## src/rtl/decodificador_comandos_pkg.sv

```systemverilog
// Shared types and default timing for the lighting controller front-end
// and the mode/lamp controller that consumes its commands.
package pkg_controladora;

    // Button press classifier states
    typedef enum logic [1:0] {
        OCIOSO,
        CONTANDO,
        DECIDE
    } estado_botao_t;

    // IR presence states
    typedef enum logic [1:0] {
        AUSENTE,
        PRESENTE,
        SEGURANDO
    } estado_ir_t;

    // Default timing, in clk cycles
    localparam int DEBOUNCE_T_PADRAO        = 50;
    localparam int SWITCH_MODE_MIN_T_PADRAO = 5300;
    localparam int PRESENCE_HOLD_T_PADRAO   = 3000;

endpackage

```

## src/rtl/decodificador_comandos_if.sv

```systemverilog
// Pin-side inputs and clean command outputs of the command decoder.
interface decodificador_comandos_if;

    logic push_button;
    logic infravermelho;
    logic cmd_alterna_lampada;
    logic cmd_alterna_modo;
    logic press_longo;
    logic presenca;

    // Board / stimulus side
    modport master (
        output push_button,
        output infravermelho,
        input  cmd_alterna_lampada,
        input  cmd_alterna_modo,
        input  press_longo,
        input  presenca
    );

    // Decoder side
    modport slave (
        input  push_button,
        input  infravermelho,
        output cmd_alterna_lampada,
        output cmd_alterna_modo,
        output press_longo,
        output presenca
    );

endinterface

```

## src/rtl/decodificador_comandos_sincronizador.sv

```systemverilog
// Two-flop synchronizer for a single asynchronous input.
// Adds two cycles of latency and keeps pulse length intact.
module sincronizador (
    input  logic clk,
    input  logic rst,
    input  logic d,
    output logic q
);

    logic meta;

    // Two-stage capture, cleared by synchronous reset
    always_ff @(posedge clk) begin
        if (rst) begin
            meta <= 1'b0;
            q    <= 1'b0;
        end else begin
            meta <= d;
            q    <= meta;
        end
    end

endmodule

```

## src/rtl/decodificador_comandos.sv

```systemverilog
// Front-end for the lighting controller: classifies button presses into
// one-cycle lamp/mode toggle commands and turns the raw IR sensor into a
// debounced presence level with an off-delay.
module decodificador_comandos
    import pkg_controladora::*;
#(
    parameter int DEBOUNCE_T        = DEBOUNCE_T_PADRAO,
    parameter int SWITCH_MODE_MIN_T = SWITCH_MODE_MIN_T_PADRAO,
    parameter int PRESENCE_HOLD_T   = PRESENCE_HOLD_T_PADRAO
) (
    input  logic                     clk,
    input  logic                     rst,
    decodificador_comandos_if.slave  bus
);

    // Press counter saturates at SWITCH_MODE_MIN_T+1 so long holds never wrap
    localparam int CW = $clog2(SWITCH_MODE_MIN_T + 2);
    localparam int IW = $clog2(DEBOUNCE_T + 1);
    localparam int TW = $clog2(PRESENCE_HOLD_T + 1);

    localparam logic [CW-1:0] CNT_MAX   = CW'(SWITCH_MODE_MIN_T + 1);
    localparam logic [CW-1:0] CNT_LONGO = CW'(SWITCH_MODE_MIN_T);
    localparam logic [CW-1:0] CNT_DEB   = CW'(DEBOUNCE_T);
    localparam logic [IW-1:0] IR_ULTIMO = IW'(DEBOUNCE_T - 1);
    localparam logic [TW-1:0] HOLD_INI  = TW'(PRESENCE_HOLD_T);

    logic b_s;
    logic ir_s;

    sincronizador u_sync_botao (
        .clk (clk),
        .rst (rst),
        .d   (bus.push_button),
        .q   (b_s)
    );

    sincronizador u_sync_ir (
        .clk (clk),
        .rst (rst),
        .d   (bus.infravermelho),
        .q   (ir_s)
    );

    estado_botao_t   estado_botao;
    logic [CW-1:0]   cnt;
    logic            cmd_lampada;
    logic            cmd_modo;
    logic            longo;

    // Button FSM: count held cycles, classify on release, pulse one cycle
    always_ff @(posedge clk) begin
        if (rst) begin
            estado_botao <= OCIOSO;
            cnt          <= '0;
            cmd_lampada  <= 1'b0;
            cmd_modo     <= 1'b0;
            longo        <= 1'b0;
        end else begin
            cmd_lampada <= 1'b0;
            cmd_modo    <= 1'b0;
            case (estado_botao)
                OCIOSO: begin
                    if (b_s) begin
                        estado_botao <= CONTANDO;
                        cnt          <= CW'(1);
                    end else begin
                        cnt <= '0;
                    end
                end
                CONTANDO: begin
                    if (b_s) begin
                        if (cnt != CNT_MAX)
                            cnt <= cnt + 1'b1;
                        // level goes high the cycle cnt becomes SWITCH_MODE_MIN_T+1
                        if (cnt >= CNT_LONGO)
                            longo <= 1'b1;
                    end else begin
                        estado_botao <= DECIDE;
                        longo        <= 1'b0;
                    end
                end
                DECIDE: begin
                    if (cnt > CNT_LONGO)
                        cmd_modo <= 1'b1;
                    else if (cnt >= CNT_DEB)
                        cmd_lampada <= 1'b1;
                    estado_botao <= OCIOSO;
                    cnt          <= '0;
                end
                default: begin
                    estado_botao <= OCIOSO;
                    cnt          <= '0;
                end
            endcase
        end
    end

    estado_ir_t      estado_ir;
    logic [IW-1:0]   ir_cnt;
    logic [TW-1:0]   hold;
    logic            presenca_q;

    // IR FSM: debounce rising presence, hold it after the sensor drops,
    // retrigger without re-debounce while holding
    always_ff @(posedge clk) begin
        if (rst) begin
            estado_ir  <= AUSENTE;
            ir_cnt     <= '0;
            hold       <= '0;
            presenca_q <= 1'b0;
        end else begin
            case (estado_ir)
                AUSENTE: begin
                    if (ir_s) begin
                        if (ir_cnt == IR_ULTIMO) begin
                            estado_ir  <= PRESENTE;
                            presenca_q <= 1'b1;
                            ir_cnt     <= '0;
                        end else begin
                            ir_cnt <= ir_cnt + 1'b1;
                        end
                    end else begin
                        ir_cnt <= '0;
                    end
                end
                PRESENTE: begin
                    if (!ir_s) begin
                        estado_ir <= SEGURANDO;
                        hold      <= HOLD_INI;
                    end
                end
                SEGURANDO: begin
                    if (ir_s) begin
                        estado_ir <= PRESENTE;
                    end else if (hold == '0) begin
                        // timer reached zero last cycle; drop presence now
                        estado_ir  <= AUSENTE;
                        presenca_q <= 1'b0;
                    end else begin
                        hold <= hold - 1'b1;
                    end
                end
                default: begin
                    estado_ir  <= AUSENTE;
                    presenca_q <= 1'b0;
                end
            endcase
        end
    end

    assign bus.cmd_alterna_lampada = cmd_lampada;
    assign bus.cmd_alterna_modo    = cmd_modo;
    assign bus.press_longo         = longo;
    assign bus.presenca            = presenca_q;

endmodule

```

## src/flat_wrapper.sv

```systemverilog
// flat-port wrapper written by rule: the top's interface ports become plain ports
module decodificador_comandos_flat import pkg_controladora::*;
#(
    parameter int DEBOUNCE_T        = DEBOUNCE_T_PADRAO,
    parameter int SWITCH_MODE_MIN_T = SWITCH_MODE_MIN_T_PADRAO,
    parameter int PRESENCE_HOLD_T   = PRESENCE_HOLD_T_PADRAO
)
  (clk, rst, bus_push_button, bus_infravermelho, bus_cmd_alterna_lampada, bus_cmd_alterna_modo, bus_press_longo, bus_presenca);
  decodificador_comandos_if bus_i ();
  input  logic clk;
  input  logic rst;
  input wire logic [$bits(bus_i.push_button)-1:0] bus_push_button;
  input wire logic [$bits(bus_i.infravermelho)-1:0] bus_infravermelho;
  output wire logic [$bits(bus_i.cmd_alterna_lampada)-1:0] bus_cmd_alterna_lampada;
  output wire logic [$bits(bus_i.cmd_alterna_modo)-1:0] bus_cmd_alterna_modo;
  output wire logic [$bits(bus_i.press_longo)-1:0] bus_press_longo;
  output wire logic [$bits(bus_i.presenca)-1:0] bus_presenca;
  assign bus_i.push_button = bus_push_button;
  assign bus_i.infravermelho = bus_infravermelho;
  assign bus_cmd_alterna_lampada = bus_i.cmd_alterna_lampada;
  assign bus_cmd_alterna_modo = bus_i.cmd_alterna_modo;
  assign bus_press_longo = bus_i.press_longo;
  assign bus_presenca = bus_i.presenca;
  decodificador_comandos #(.DEBOUNCE_T(DEBOUNCE_T), .SWITCH_MODE_MIN_T(SWITCH_MODE_MIN_T), .PRESENCE_HOLD_T(PRESENCE_HOLD_T)) u_core (.clk(clk), .rst(rst), .bus(bus_i));
endmodule
```

## config.mk

```make
export PLATFORM = asap7
export DESIGN_NAME = decodificador_comandos_flat
export DESIGN_NICKNAME = d
export VERILOG_FILES = /design/src/rtl/decodificador_comandos_pkg.sv /design/src/rtl/decodificador_comandos_if.sv /design/src/rtl/decodificador_comandos_sincronizador.sv /design/src/rtl/decodificador_comandos.sv /design/src/flat_wrapper.sv
export SDC_FILE = /design/constraint.sdc
export NUM_CORES = 1
export LEC_CHECK = 0
export ABC_AREA = 0
export BUFFER_PORTS_ARGS = -buffer_cell BUFx4_ASAP7_75t_R
export CORE_ASPECT_RATIO = 1.1
export CORE_MARGIN = 1
export CORE_UTILIZATION = 37
export CORNER = BC
export CTS_CLUSTER_SIZE = 24
export DETAILED_ROUTE_END_ITERATION = 8
export SLEW_MARGIN = 20
export SYNTH_ARGS = -nofsm -noshare
export SYNTH_HDL_FRONTEND = slang
export SYNTH_HIERARCHICAL = 1
export SYNTH_MINIMUM_KEEP_SIZE = 0
export SYNTH_SLANG_ARGS = --single-unit
export TNS_END_PERCENT = 30
```

## constraint.sdc

```tcl
# times in ps, capacitances in fF
create_clock -name clk -period 225 [get_ports clk]
set_clock_uncertainty 15 [all_clocks]
set_input_delay 11.25 -clock clk [delete_from_list [all_inputs] [get_ports clk]]
set_output_delay 11.25 -clock clk [all_outputs]
set_load 0.5 [all_outputs]
```

== Yosys cells after proc, flatten, opt, wreduce, memory -nomap -nowiden ==
Index checks and enable logic that the tools add are counted.

* Flip-flop bits (word level): 43
* Bits of input ports: 4
* Output and inout port bits: 4
* Word-level logic and storage cells: 79

* $add $sub $neg: 3
* $lt $le $gt $ge: 3
* Equal/unequal tests: 18
* Mux-type cells: 28
* Bitwise gates (word level): 2
* Reductions and logical operators: 12

{| class="wikitable"
|+ Operator list
! operator !! number
|-
| $mux 12 || 3
|-
| $mux 13 || 2
|-
| $pmux 13 s2 || 1
|-
| $pmux 12 s2 || 1
|-
| $mux 2 || 7
|-
| $ne 2x2->1 const B || 7
|-
| $add 13x1->13 const B || 1
|-
| $ge 13x13->1 const B || 1
|-
| $ge 13x6->1 const B || 1
|-
| $gt 13x13->1 const B || 1
|-
| $ne 13x13->1 const B || 1
|-
| $logic_not 12->1 || 1
|-
| $mux 6 || 2
|-
| $sub 12x1->12 const B || 1
|-
| $mux 1 || 9
|-
| $ne 2x1->1 const B || 4
|-
| $reduce_and 4->1 || 2
|-
| $add 6x1->6 const B || 1
|-
| $eq 6x6->1 const B || 1
|-
| $pmux 2 s3 || 1
|-
| $reduce_and 2->1 || 3
|-
| $reduce_and 5->1 || 1
|-
| $eq 2x1->1 const B || 2
|-
| $eq 2x2->1 const B || 2
|-
| other kinds (8) || 10
|}

== Longest topological paths before layout ==
Gate-level depths: netlist (run 1).

* Depth after elaboration: 4
* Depth in mapped cells: 6
* Depth with buffers taken out: 5

== Modules after synthesis ==
The synthesis (run 1) kept the hierarchy.

{| class="wikitable"
|+ Modules (own cells, without submodules)
! module !! times used !! cells each !! area an instance (µm²) !! seq. area each (µm²)
|-
| decodificador_comandos || 1 || 253 || 32.266 || 11.372
|-
| sincronizador || 2 || 6 || 0.919 || 0.583
|}

== Worst setup path before layout (run 1) ==
No wires, ideal clock.

* Path type: flip-flop to flip-flop
* From: reg u_core.hold[1]
* To: reg u_core.hold[1]
* Library setup time: 15.3 ps
* Arrival: 164.9 ps
* Data required time: 194.7 ps
* Path slack: 29.9 ps
* Cell stages (with the launch flop): 6
* Path buffers: 1
* Period minus slack after synthesis: 195.1 ps
* Path through: DFFHQNx1 -> AND5x2 -> AND3x1 -> BUFx3 -> OA21x2 -> AO221x2

* Cells in the longest elaborated chain, start to end: 4
* Elaborated cells on any way between the ends: 7
* Classes of those cells: 1 x add/sub; 1 x eq/ne; 3 x mux; 2 x reduce/logical

{| class="wikitable"
|+ Ends and longest elaborated chain
! item !! RTL line !! RTL
|-
| from (decl) || decodificador_comandos.sv:100 || <nowiki>logic [TW-1:0] hold;</nowiki>
|-
| from (signal assigned) || decodificador_comandos.sv:140 || <nowiki>hold <= hold - 1'b1;</nowiki>
|-
| $sub 12x1->12 || decodificador_comandos.sv:140 ||
|-
| $mux 12 || decodificador_comandos.sv:135 || <nowiki>end else if (hold == '0) begin</nowiki>
|-
| $mux 12 || decodificador_comandos.sv:133 || <nowiki>if (ir_s) begin</nowiki>
|-
| $pmux 12 s2 || decodificador_comandos.sv:112 || <nowiki>case (estado_ir)</nowiki>
|}

Parallel ways exist; a longest one is shown, timed or not. The select of a mux whose other input is x is not followed.
A chain may end at the register's enable or synchronous reset.

== Worst setup path in the final report (run 1) ==
* From: reg u_core.hold[2]
* To: reg u_core.hold[6]

The elaborated chain is that of the path after synthesis.

==> results of run 1 <==
[layout by cell type (no fill, tap or decap), types with 4 or more instances in the layout]
cell type	instances
OA21x2_ASAP7_75t_R	7
BUFx3_ASAP7_75t_R	17
AOI21x1_ASAP7_75t_R	4
BUFx2_ASAP7_75t_R	14
BUFx4_ASAP7_75t_R	7
OR4x1_ASAP7_75t_R	14
NAND2x1_ASAP7_75t_R	15
AND3x1_ASAP7_75t_R	23
AND4x1_ASAP7_75t_R	7
INVx1_ASAP7_75t_R	31
AO21x1_ASAP7_75t_R	12
OR5x1_ASAP7_75t_R	5
AOI211x1_ASAP7_75t_R	5
AND2x2_ASAP7_75t_R	13
OR3x1_ASAP7_75t_R	8
OAI21x1_ASAP7_75t_R	5
AO32x1_ASAP7_75t_R	4
NOR2x1_ASAP7_75t_R	12
DFFHQNx1_ASAP7_75t_R	43
OA211x2_ASAP7_75t_R	12
[flip-flops by register name (all words and copies together), names as in the netlist]
| signal | cells |
|---|---|
| u_core/bus.cmd_alterna_lampada | 1 |
| u_core/bus.cmd_alterna_modo | 1 |
| u_core/bus.presenca | 1 |
| u_core/bus.press_longo | 1 |
| u_core/cnt | 13 |
| u_core/estado_botao | 2 |
| u_core/estado_ir | 2 |
| u_core/hold | 12 |
| u_core/ir_cnt | 6 |
| u_core/u_sync_botao/meta | 1 |
| u_core/u_sync_botao/q | 1 |
| u_core/u_sync_ir/meta | 1 |
| u_core/u_sync_ir/q | 1 |
[cells in the mapped netlist (all sizes together) (5+ instances only)]
master	count
DFFHQN	43
INV	33
AND3	24
OR4	16
AND2	15
BUF	15
NAND2	15
AO21	13
NOR2	13
OA211	12
OR3	9
AND4	7
OA21	7
AOI211	5
OAI21	5
OR5	5
[kinds of logic after synthesis]
logic type / after synthesis / synth area share, %
compound gates: 56 / 20.1
xor+xnor: 2 / 0.983
flops: 43 / 36.8
buf+inv: 48 / 8.21
simple gates: 116 / 33.9
[area by class of cell]
type                    count  area [µm²]  area share [%]
repair buffers             33        2.86            7.42
well taps                  72        2.10            5.45
inverters                  33        1.47            3.82
clock inverters             2       0.175           0.454
multi-input cells         174        18.8            48.7
clock buffers               6       0.598            1.55
flip-flops and latches     43        12.5            32.6
[worst paths after layout]
path / end / slack, ps / depth (start not counted)
worst min-delay path: u_core/u_sync_botao/meta$_SDFF_PP0_ / 4 / 5
worst min register to register: u_core/u_sync_ir/q$_SDFF_PP0_ / 20 / 1
worst max-delay path: u_core/hold[6]$_SDFFE_PP0P_ / 33 / 5
worst max register to register: u_core/hold[6]$_SDFFE_PP0P_ / 33 / 5
[where the power goes]
group / internal, mW / switching (mW) / leakage, nW
clock: 0.0673 / 0.104 / 0.576
combinational: 0.0114 / 0.0131 / 16.8
sequential: 0.288 / 0.00164 / 7.08
total: 0.367 / 0.119 / 24.5
[per-stage QoR]
step / instances / util [%] / worst slack (ps)
after floorplan: 265 / - / 29.9
after global placement: 346 / 41.8 / 32.1
after detailed placement: 346 / 41.8 / 31.5
after CTS: 363 / 43.4 / 33.0
after global routing: 363 / 43.4 / 27.2
final: 363 / 43.4 / 32.7
[critical path, cell delays in order, from the launching register on]
cell	delay (ps)
DFFHQNx1_ASAP7_75t_R	53
AND5x2_ASAP7_75t_R	32
BUFx3_ASAP7_75t_R	22
AND3x1_ASAP7_75t_R	25
AO32x1_ASAP7_75t_R	19
OA21x2_ASAP7_75t_R	16
[routing by layer]
metal  up-vias  GRT usage, %
M2        1350          12.8
M7           -             0
M4           9          1.63
M1         995             -
M5           0          1.22
M6           0             0
M3          73          11.1
==> impl_metrics.sql, run 1 <==
INSERT INTO impl_metrics (metric_group, metric, value, unit) VALUES
('placement', 'globalplace.congestion', '0.509', ''),
('status', 'run_status', 'complete, no violations', ''),
('clock_network', 'tritoncts', 'done', ''),
('critical_path', 'worst-endpoint-required', '244', 'ps'),
('finish', 'nets', '294', ''),
('critical_path', 'worst_r2r_startpoint', 'u_core/hold[2]$_SDFFE_PP0P_', ''),
('synthesis', 'synth_top_area_share', '36.8', '%'),
('timing', 'worst_slew_margin_relative_to_its_limit', '79.0', '%'),
('critical_path', 'worst-endpoint-arrival', '211', 'ps'),
('clock_network', 'cts-root-to-sink-buffers', '2', ''),
('global_route', 'grt-ovfl-total', '0', ''),
('pwr', 'overall_power_of_the_completed_layout', '486', 'µW'),
('clock_network', 'clk_root_buffer_cell', 'BUFx2_ASAP7_75t_R', ''),
('finish', 'syn_to_final_growth', '12.9', '%'),
('placement', 'detailedPlacementHpwl', '414', 'µm'),
('clock_network', 'cts.reportedPaths.clkPinSlew', '33', 'ps'),
('pwr', 'power_density', '12600', 'mW/mm²'),
('clock_network', 'sink_count', '43', ''),
('global_route', 'via_count_of_the_first_global_routing_pass', '2199', ''),
('synthesis', 'yosys_warnings', '35', ''),
('die', 'num_io_pins', '8', ''),
('global_route', 'grt_pass1_wl', '982', 'µm'),
('timing', 'hold_slack', '4.50', 'ps'),
('clock_network', 'hold_buffers', '9', ''),
('drt', 'post_drt_via_cell_ratio', '6.69', ''),
('synthesis', 'synth_area_leaders', 'DFFHQNx1_ASAP7_75t_R 37%, AND3x1_ASAP7_75t_R 5.9%, OR4x1_ASAP7_75t_R 4.2%', ''),
('drt', 'route.antenna.remaining_nets', '0', ''),
('synthesis', 'synth-seq-area-share', '36.8', '%'),
('timing', 'fin_crit', '192', 'ps'),
('critical_path', 'nature_of_the_critical_path_endpoint', 'flop', ''),
('clock_network', 'worst_skew_pair.late_latency', '41', 'ps'),
('timing', 'report.final.setup_viol', '0', ''),
('synthesis', 'share_of_async_settable_or_async_resettable_flops_after_synthesis', '0', '%'),
('placement', 'placed_cell_area', '37.1', 'µm²'),
('flow_run', 'max_cap_violations', '0', ''),
('drt', 'drt_iter0_markers', '83', ''),
('finish', 'diodes', '0', ''),
('die', 'die_h', '12.1', 'µm'),
('drt', 'route.detailed.wl_per_inst', '1.66', 'µm'),
('die', 'die_w', '11.2', 'µm'),
('die', 'fp.dieArea', '135', 'µm²'),
('synthesis', 'synthCells', '265', ''),
('timing', 'unrepaired_setup_endpoints_after_global_routing', 'no', ''),
('min_path', 'worstHoldStart', 'bus_push_button', ''),
('finish', 'layout-drive-gt1-share', '31.6', '%'),
('timing', 'final.period_utilization', '85.5', '%'),
('synthesis', 'netlist_area', '34.1', 'µm²'),
('critical_path', 'setup.worst_path.class', 'flop to flop', ''),
('timing', 'final.setup.tns', '0', 'ps'),
('synthesis', 'ys_seq_elements', '43', ''),
('drt', 'wirelength', '602', 'µm'),
('pwr', 'p_leak', '24.5', 'nW'),
('clock_network', 'numCtsBuffers', '5', ''),
('clock_network', 'cts-htree-levels', '2', ''),
('synthesis', 'syn_nets', '269', ''),
('clock_network', 'cts_post_setup_buffers_inserted', '0', ''),
('timing', 'timing.fmax', '5200', 'MHz'),
('critical_path', 'critical_path.startpoint_type', 'flop', ''),
('clock_network', 'cts_resized', '0', ''),
('die', 'start_util', '38.4', '%'),
('finish', 'final_cell_area', '38.5', 'µm²'),
('die', 'core_region_area', '88.7', 'µm²'),
('drt', 'wl_m2', '258', 'µm'),
('die', 'rows', '36', ''),
('drt', 'routed-wl-m4', '32', 'µm'),
('critical_path', 'timing.critical_path.fanout_max', '11', ''),
('finish', 'fill_cell_count', '464', ''),
('drt', 'drc_errors', '0', ''),
('timing', 'final_hold_vio_count', '0', ''),
('timing', 'report.final.slew_viol_count', '0', ''),
('min_path', 'holdCritPathClass', 'input port to flop', ''),
('synthesis', 'post_synth.cell_area_avg', '0.129', 'µm²'),
('global_route', 'grtUsageTotal', '5.51', '%'),
('drt', 'dr_total_vias', '2427', ''),
('global_route', 'grt_max_degree', '15', ''),
('synthesis', 'synth_top_cell_by_area', 'DFFHQNx1_ASAP7_75t_R', ''),
('synthesis', 'post_synth_num_cell_types', '42', ''),
('drt', 'drt-pass1-iter-count', '3', ''),
('pwr', 'max-vdd-ir-drop', '3.36', 'mV'),
('synthesis', 'primary_ff_master_synth', 'DFFHQNx1_ASAP7_75t_R', ''),
('placement', 'port_buffers', '7', ''),
('critical_path', 'critPathLaunch', 'u_core/hold[2]$_SDFFE_PP0P_', ''),
('drt', 'wl_m3', '304', 'µm'),
('drt', 'top_layer', 'M5', ''),
('timing', 'worst_pin_slew', '67.2', 'ps');
Note: power is estimated with default switching activity, not from simulation.
==> run 2, diff against run 1 <==
- SYNTH_HIERARCHICAL: 1 -> not set
- SYNTH_MINIMUM_KEEP_SIZE: 0 -> not set
- clock period: 225 -> 204 ps (I/O delays scaled with it)
==> impl_metrics.sql, run 2 <==
INSERT INTO impl_metrics (metric_group, metric, value, unit) VALUES
('drt', 'drc_errors', '0', ''),
('synthesis', 'yosys-top-cells-count', '43 x DFFHQNx1_ASAP7_75t_R, 25 x INVx1_ASAP7_75t_R, 23 x AND3x1_ASAP7_75t_R', ''),
('placement', 'globalplace.congestion', '0.522', ''),
('synthesis', 'ys_seq_elements', '43', ''),
('drt', 'route.detailed.wl_per_inst', '1.63', 'µm'),
('critical_path', 'worst_r2r_startpoint', 'u_core.cnt[2]$_SDFFE_PP0P_', ''),
('finish', 'layoutNonFillerInstCount', '374', ''),
('global_route', 'via_count_of_the_first_global_routing_pass', '2387', ''),
('timing', 'worst_pin_slew', '70.0', 'ps'),
('drt', 'route.antenna.remaining_nets', '0', ''),
('clock_network', 'clk_root_buffer_cell', 'BUFx2_ASAP7_75t_R', ''),
('finish', 'nets', '303', ''),
('critical_path', 'setup.worst_path.class', 'flop to flop', ''),
('timing', 'report.final.slew_viol_count', '0', ''),
('synthesis', 'synth-seq-area-share', '35.8', '%'),
('timing', 'final.setup.tns', '0', 'ps'),
('pwr', 'overall_power_of_the_completed_layout', '512', 'µW'),
('drt', 'drt-pass1-iter-count', '2', ''),
('timing', 'final_hold_vio_count', '0', ''),
('finish', 'layout-drive-gt1-share', '35.7', '%'),
('critical_path', 'timing.critical_path.fanout_max', '8', ''),
('synthesis', 'post_synth.cell_area_avg', '0.129', 'µm²'),
('die', 'start_util', '38.0', '%'),
('finish', 'syn_to_final_growth', '13.0', '%'),
('synthesis', 'netlist_area', '35.1', 'µm²'),
('finish', 'largest_registers', 'u_core.cnt x13, u_core.hold x12, u_core.ir_cnt x6', ''),
('timing', 'unrepaired_setup_endpoints_after_global_routing', 'no', ''),
('pwr', 'p_leak', '26.2', 'nW'),
('placement', 'placed_cells', '356', ''),
('die', 'rows', '37', ''),
('synthesis', 'synth_top_cell_by_area', 'DFFHQNx1_ASAP7_75t_R', ''),
('pwr', 'power_density', '12900', 'mW/mm²'),
('drt', 'drt_iter0_markers', '55', ''),
('finish', 'mostFrequentLayoutCell', 'DFFHQNx1_ASAP7_75t_R', ''),
('clock_network', 'worst_skew_pair.late_latency', '42', 'ps'),
('timing', 'final.period_utilization', '91.7', '%'),
('synthesis', 'synth.most_common_cell', 'DFFHQNx1_ASAP7_75t_R', ''),
('drt', 'wl_m2', '258', 'µm'),
('status', 'run_status', 'complete, no violations', ''),
('timing', 'timing.fmax', '5350', 'MHz'),
('finish', 'area_occupied_by_multi_input_gates', '19.5', 'µm²'),
('synthesis', 'post_synth_num_cell_types', '40', ''),
('finish', 'largest_register_ffs', '13', ''),
('placement', 'port_buffers', '7', ''),
('synthesis', 'share_of_async_settable_or_async_resettable_flops_after_synthesis', '0', '%'),
('clock_network', 'cts-htree-levels', '2', ''),
('finish', 'register_area', '12.5', 'µm²'),
('synthesis', 'synthCells', '271', ''),
('clock_network', 'cts.reportedPaths.clkPinSlew', '33', 'ps'),
('drt', 'wl_m3', '308', 'µm'),
('timing', 'report.final.setup_viol', '0', ''),
('die', 'num_io_pins', '8', ''),
('clock_network', 'cts_post_setup_buffers_inserted', '0', ''),
('clock_network', 'cts-root-to-sink-buffers', '2', ''),
('critical_path', 'nature_of_the_critical_path_endpoint', 'flop', ''),
('finish', 'mostFrequentLayoutCells', '43 x DFFHQNx1_ASAP7_75t_R, 25 x INVx1_ASAP7_75t_R, 25 x BUFx3_ASAP7_75t_R', ''),
('finish', 'diodes', '0', ''),
('clock_network', 'sink_count', '43', ''),
('clock_network', 'numCtsBuffers', '5', ''),
('timing', 'worst_slew_margin_relative_to_its_limit', '78.1', '%'),
('min_path', 'holdCritPathClass', 'input port to flop', ''),
('die', 'fp.dieArea', '138', 'µm²'),
('synthesis', 'synth_area_leaders', 'DFFHQNx1_ASAP7_75t_R 36%, AND3x1_ASAP7_75t_R 5.7%, NAND2x1_ASAP7_75t_R 4.5%', ''),
('drt', 'routed-wl-m4', '32', 'µm'),
('synthesis', 'synth_top_area_share', '35.8', '%'),
('global_route', 'grt_max_degree', '19', ''),
('synthesis', 'yosys_warnings', '1', ''),
('flow_run', 'max_cap_violations', '0', ''),
('min_path', 'worstHoldStart', 'bus_push_button', ''),
('die', 'die_w', '11.3', 'µm'),
('finish', 'register_with_the_highest_flop_count', 'u_core.cnt', ''),
('drt', 'post_drt_via_cell_ratio', '6.55', ''),
('critical_path', 'worst-endpoint-required', '223', 'ps'),
('critical_path', 'worst-endpoint-arrival', '205', 'ps'),
('die', 'core_region_area', '92.2', 'µm²'),
('critical_path', 'critical_path.startpoint_type', 'flop', ''),
('critical_path', 'critPathLaunch', 'u_core.cnt[2]$_SDFFE_PP0P_', ''),
('synthesis', 'syn_nets', '275', ''),
('die', 'die_h', '12.2', 'µm'),
('timing', 'fin_crit', '187', 'ps'),
('global_route', 'grtUsageTotal', '5.79', '%'),
('global_route', 'grt_pass1_wl', '1040', 'µm'),
('drt', 'wirelength', '609', 'µm'),
('pwr', 'max-vdd-ir-drop', '3.09', 'mV'),
('clock_network', 'tritoncts', 'done', ''),
('placement', 'detailedPlacementHpwl', '439', 'µm'),
('drt', 'dr_total_vias', '2448', ''),
('global_route', 'grt-ovfl-total', '0', ''),
('finish', 'fill_cell_count', '463', ''),
('synthesis', 'primary_ff_master_synth', 'DFFHQNx1_ASAP7_75t_R', '');
## run 2: cell types whose count changed after synthesis, sizes merged, moves of 3 or more
cell | before | now
AND4 | 7 | 12
BUF | 15 | 21
INV | 33 | 25
NAND2 | 15 | 18
OAI21 | 5 | 8
OR2 | 3 | 8
OR3 | 9 | 12
OR4 | 16 | 8
XOR2 | 1 | 5
## run 2: cell type report
class,count,area share (%)
Multi-Input combinational cell,182,49.3
Sequential cell,43,31.7
Timing Repair Buffer,42,9.17
Tap cell,74,5.45
Inverter,25,2.76
Clock buffer,6,1.22
Clock inverter,2,0.479
## run 2: metrics by stage
step                hold slack (ps)  area, µm²  worst slack, ps  util, %
global route                  0.681       39.6             12.2     42.9
CTS                            1.30       39.5             18.0     42.8
floorplan                     -2.65       35.1             1.57        -
finish                         3.10       39.6             17.0     42.9
global placement               14.9       38.2             18.6     41.4
detailed placement             14.8       38.2             16.1     41.4
## run 2: critical path, cell delays in order, from the launching register on
cell and delay [ps]:
DFFHQNx1_ASAP7_75t_R 59, OR4x1_ASAP7_75t_R 42, OR4x1_ASAP7_75t_R 33, NAND2x1_ASAP7_75t_R 9, AND3x1_ASAP7_75t_R 18
## run 2: worst paths after layout
path | to | slack [ps] | depth (start not counted)
max | u_core.cnt[9]$_SDFFE_PP0P_ | 17 | 4
min | u_core.u_sync_botao.meta$_SDFF_PP0_ | 3 | 5
max reg2reg | u_core.cnt[9]$_SDFFE_PP0P_ | 17 | 4
min reg2reg | u_core.u_sync_botao.q$_SDFF_PP0_ | 16 | 1
## run 2: metal layers
layer / track usage [%] / share of wire [%]
M2: 12.9 / 42
M3: 12.1 / 51
M6: 0 / 0
M7: 0 / 0
M4: 1.49 / 5.3
M5: 1.60 / 1.6
## run 2: what timing repair did
| action | 4_1_cts | 5_1_grt |
|---|---|---|
| hold buffers | 9 | 1 |
| gates resized for setup | 0 | 0 |
| hold endpoints to repair | 13 | 1 |
## run 2: report_power, final
group          switching [mW]  internal [mW]
sequential            0.00195          0.318
clock                   0.117         0.0531
combinational          0.0114         0.0104
## run 2: logic make-up after synthesis
logic type                after synthesis  synth area share (%)
AOI/OAI and AO/OA                      52                  18.1
xor gates and xnor gates                6                  2.75
buffers and inverters                  46                  8.57
DFF                                    43                  35.8
and+or+nand+nor                       124                  34.8
==> run 3, diff against run 2 <==
- CORE_UTILIZATION: 37 -> 55
- GPL_TIMING_DRIVEN: not set -> 0
- PLACE_DENSITY: not set -> 0.74
==> impl_metrics.sql, run 3 (synthesis gave the netlist of run 2 again) <==
INSERT INTO impl_metrics (metric_group, metric, value, unit) VALUES
('status', 'run_status', 'complete, no violations', ''),
('timing', 'setup_ws', '4.56', 'ps'),
('finish', 'final_cell_area', '39.2', 'µm²'),
('die', 'num_io_pins', '8', ''),
('critical_path', 'worst-r2r-setup-slack', '5', 'ps'),
('critical_path', 'worstReg2RegEnd', 'u_core.hold[10]$_SDFFE_PP0P_', ''),
('clock_network', 'cts-htree-levels', '2', ''),
('clock_network', 'cts.reportedPaths.clkPinSlew', '31', 'ps'),
('critical_path', 'crit_path_frequent_cell', 'BUFx6f_ASAP7_75t_R', ''),
('critical_path', 'cp.buffers_inverters', '2', ''),
('critical_path', 'max_stage_delay', '43', 'ps'),
('timing', 'final_hold_vio_count', '0', ''),
('clock_network', 'tritoncts', 'done', ''),
('placement', 'port_buffers', '6', ''),
('drt', 'route.detailed.wl_per_inst', '1.64', 'µm'),
('min_path', 'min_path_cells', '5', ''),
('pwr', 'max-vdd-ir-drop', '5.35', 'mV'),
('timing', 'final.period_utilization', '97.8', '%'),
('finish', 'layout-drive-gt1-share', '35.3', '%'),
('global_route', 'via_count_of_the_first_global_routing_pass', '2179', ''),
('global_route', 'grt_max_degree', '15', ''),
('critical_path', 'timing.critical_path.to', 'u_core.hold[10]$_SDFFE_PP0P_', ''),
('finish', 'largest_register_ffs', '13', ''),
('pwr', 'p_leak', '26.2', 'nW'),
('placement', 'placed_cells', '337', ''),
('drt', 'post_drt_via_cell_ratio', '6.86', ''),
('critical_path', 'timing.critical_path.depth', '6', ''),
('clock_network', 'numCtsBuffers', '5', ''),
('clock_network', 'cts-root-to-sink-buffers', '2', ''),
('global_route', 'grtUsageTotal', '7.60', '%'),
('pwr', 'combPwrFrac', '3.9', '%'),
('clock_network', 'sink_count', '43', ''),
('finish', 'mostFrequentLayoutCells', '42 x DFFHQNx1_ASAP7_75t_R, 27 x BUFx2_ASAP7_75t_R, 25 x INVx1_ASAP7_75t_R', ''),
('global_route', 'grt-ovfl-total', '0', ''),
('critical_path', 'critPathLaunch', 'u_core.hold[0]$_SDFFE_PP0P_', ''),
('finish', 'layoutNonFillerInstCount', '355', ''),
('timing', 'report.final.slew_viol_count', '0', ''),
('drt', 'drt-pass1-iter-count', '4', ''),
('die', 'fp.dieArea', '99.7', 'µm²'),
('global_route', 'grt_pass1_wl', '974', 'µm'),
('min_path', 'holdCritPathClass', 'input port to flop', ''),
('finish', 'area_occupied_by_multi_input_gates', '19.5', 'µm²'),
('drt', 'drc_errors', '0', ''),
('die', 'core_region_area', '61.2', 'µm²'),
('critical_path', 'cpLargestDelayFamily', 'simple AND/OR/NAND/NOR gates', ''),
('critical_path', 'worst_path_max_delay_cell', 'DFFHQNx1_ASAP7_75t_R', ''),
('critical_path', 'timing.critical_path.fanout_max', '10', ''),
('timing', 'unrepaired_setup_endpoints_after_global_routing', 'yes', ''),
('critical_path', 'worst-endpoint-arrival', '218', 'ps'),
('critical_path', 'nature_of_the_critical_path_endpoint', 'flop', ''),
('placement', 'globalplace.congestion', '0.577', ''),
('finish', 'mostFrequentLayoutCell', 'DFFHQNx1_ASAP7_75t_R', ''),
('timing', 'worst_slew_margin_relative_to_its_limit', '82.6', '%'),
('critical_path', 'r2r.worst_path.cells', '6', ''),
('finish', 'diodes', '0', ''),
('pwr', 'sw_power', '126', 'µW'),
('drt', 'drt_iter0_markers', '55', ''),
('die', 'rows', '30', ''),
('drt', 'wirelength', '583', 'µm'),
('die', 'die_w', '9.61', 'µm'),
('timing', 'hold_slack', '3.61', 'ps'),
('finish', 'syn_to_final_growth', '11.7', '%'),
('timing', 'timing.fmax', '5010', 'MHz'),
('finish', 'register_area', '12.6', 'µm²'),
('clock_network', 'clk_root_buffer_cell', 'BUFx2_ASAP7_75t_R', ''),
('timing', 'worst_pin_slew', '55.7', 'ps'),
('pwr', 'p_clk_share', '38.9', '%'),
('pwr', 'power_density', '14200', 'mW/mm²'),
('timing', 'fin_crit', '199', 'ps'),
('finish', 'nets', '298', ''),
('flow_run', 'max_cap_violations', '0', ''),
('finish', 'largest_registers', 'u_core.cnt x13, u_core.hold x12, u_core.ir_cnt x6', ''),
('placement', 'detailedPlacementHpwl', '422', 'µm'),
('placement', 'placed_cell_area', '37.4', 'µm²'),
('pwr', 'internal-power', '431', 'µW'),
('pwr', 'power.share.switching', '22.6', '%'),
('critical_path', 'worst-endpoint-required', '223', 'ps'),
('critical_path', 'critical_path.startpoint_type', 'flop', ''),
('die', 'die_h', '10.4', 'µm'),
('placement', 'preCtsSetupSlack', '-7.48', 'ps'),
('critical_path', 'cp_cell_instances', 'BUFx6f -> AND5x2 -> BUFx6f -> AND4x1 -> AND4x2 -> OA21x2', ''),
('critical_path', 'worst_r2r_startpoint', 'u_core.hold[0]$_SDFFE_PP0P_', ''),
('finish', 'register_with_the_highest_flop_count', 'u_core.cnt', ''),
('drt', 'dr_total_vias', '2437', ''),
('drt', 'route.antenna.remaining_nets', '0', ''),
('pwr', 'overall_power_of_the_completed_layout', '557', 'µW'),
('pwr', 'seq_power_share', '57.2', '%'),
('timing', 'final.setup.tns', '0', 'ps'),
('finish', 'utilization', '64.0', '%'),
('timing', 'report.final.setup_viol', '0', ''),
('clock_network', 'worst_skew_pair.late_latency', '41', 'ps'),
('finish', 'fill_cell_count', '335', ''),
('die', 'start_util', '57.2', '%'),
('critical_path', 'setup.worst_path.class', 'flop to flop', '');
[run 3: final cells by class]
| class | instances | area share, % |
|---|---|---|
| multi-input cells | 182 | 49.9 |
| flip-flops and latches | 43 | 32.1 |
| plain buffers | 21 | 4.91 |
| well taps | 60 | 4.47 |
| repair buffers | 16 | 3.50 |
| inverters | 25 | 2.79 |
| clock buffers | 6 | 2.05 |
| clock inverters | 2 | 0.372 |
[run 3: worst min-delay path: stages]
cell and delay, ps:
BUFx2_ASAP7_75t_R 10, BUFx4_ASAP7_75t_R 17, BUFx2_ASAP7_75t_R 12, AND2x2_ASAP7_75t_R 12, BUFx2_ASAP7_75t_R 12
[run 3: what timing repair did]
| item | 4_1_cts | 5_1_grt |
|---|---|---|
| hold buffers | 8 | 0 |
| setup buffers | 1 | 1 |
| gates cloned | 0 | 0 |
| endpoints found under the hold margin | 15 | 0 |
| endpoints found under the setup margin | 1 | 3 |
| pin swaps | 0 | 3 |
| gates resized for setup | 1 | 2 |
[run 3: power by group through the flow]
stage                     clock network [mW]  logic (mW)  registers [mW]
after floorplan                            0      0.0145           0.331
after detailed placement                   0      0.0182           0.332
after CTS                              0.220      0.0216           0.319
final                                  0.217      0.0217           0.319
after global routing                   0.228      0.0228           0.319
after global placement                     0      0.0181           0.332
[run 3: worst min-delay path by stage]
stage / startpoint / endpoint
2_1_floorplan: bus_push_button / u_core.u_sync_botao.meta$_SDFF_PP0_
3_3_place_gp: bus_push_button / u_core.u_sync_botao.meta$_SDFF_PP0_
3_5_place_dp: bus_push_button / u_core.u_sync_botao.meta$_SDFF_PP0_
4_1_cts: bus_infravermelho / u_core.u_sync_ir.meta$_SDFF_PP0_
5_1_grt: bus_infravermelho / u_core.u_sync_ir.meta$_SDFF_PP0_
6_report: bus_infravermelho / u_core.u_sync_ir.meta$_SDFF_PP0_
[run 3: per-layer routing]
layer | vias to the layer above | track usage (%) | wire, µm
M1 | 1006 | - | -
M2 | 1344 | 16.8 | 225
M3 | 76 | 16.3 | 320
M4 | 11 | 1.73 | 28
M5 | 0 | 1.81 | 10
M6 | 0 | 0 | 0
M7 | - | 0 | 0
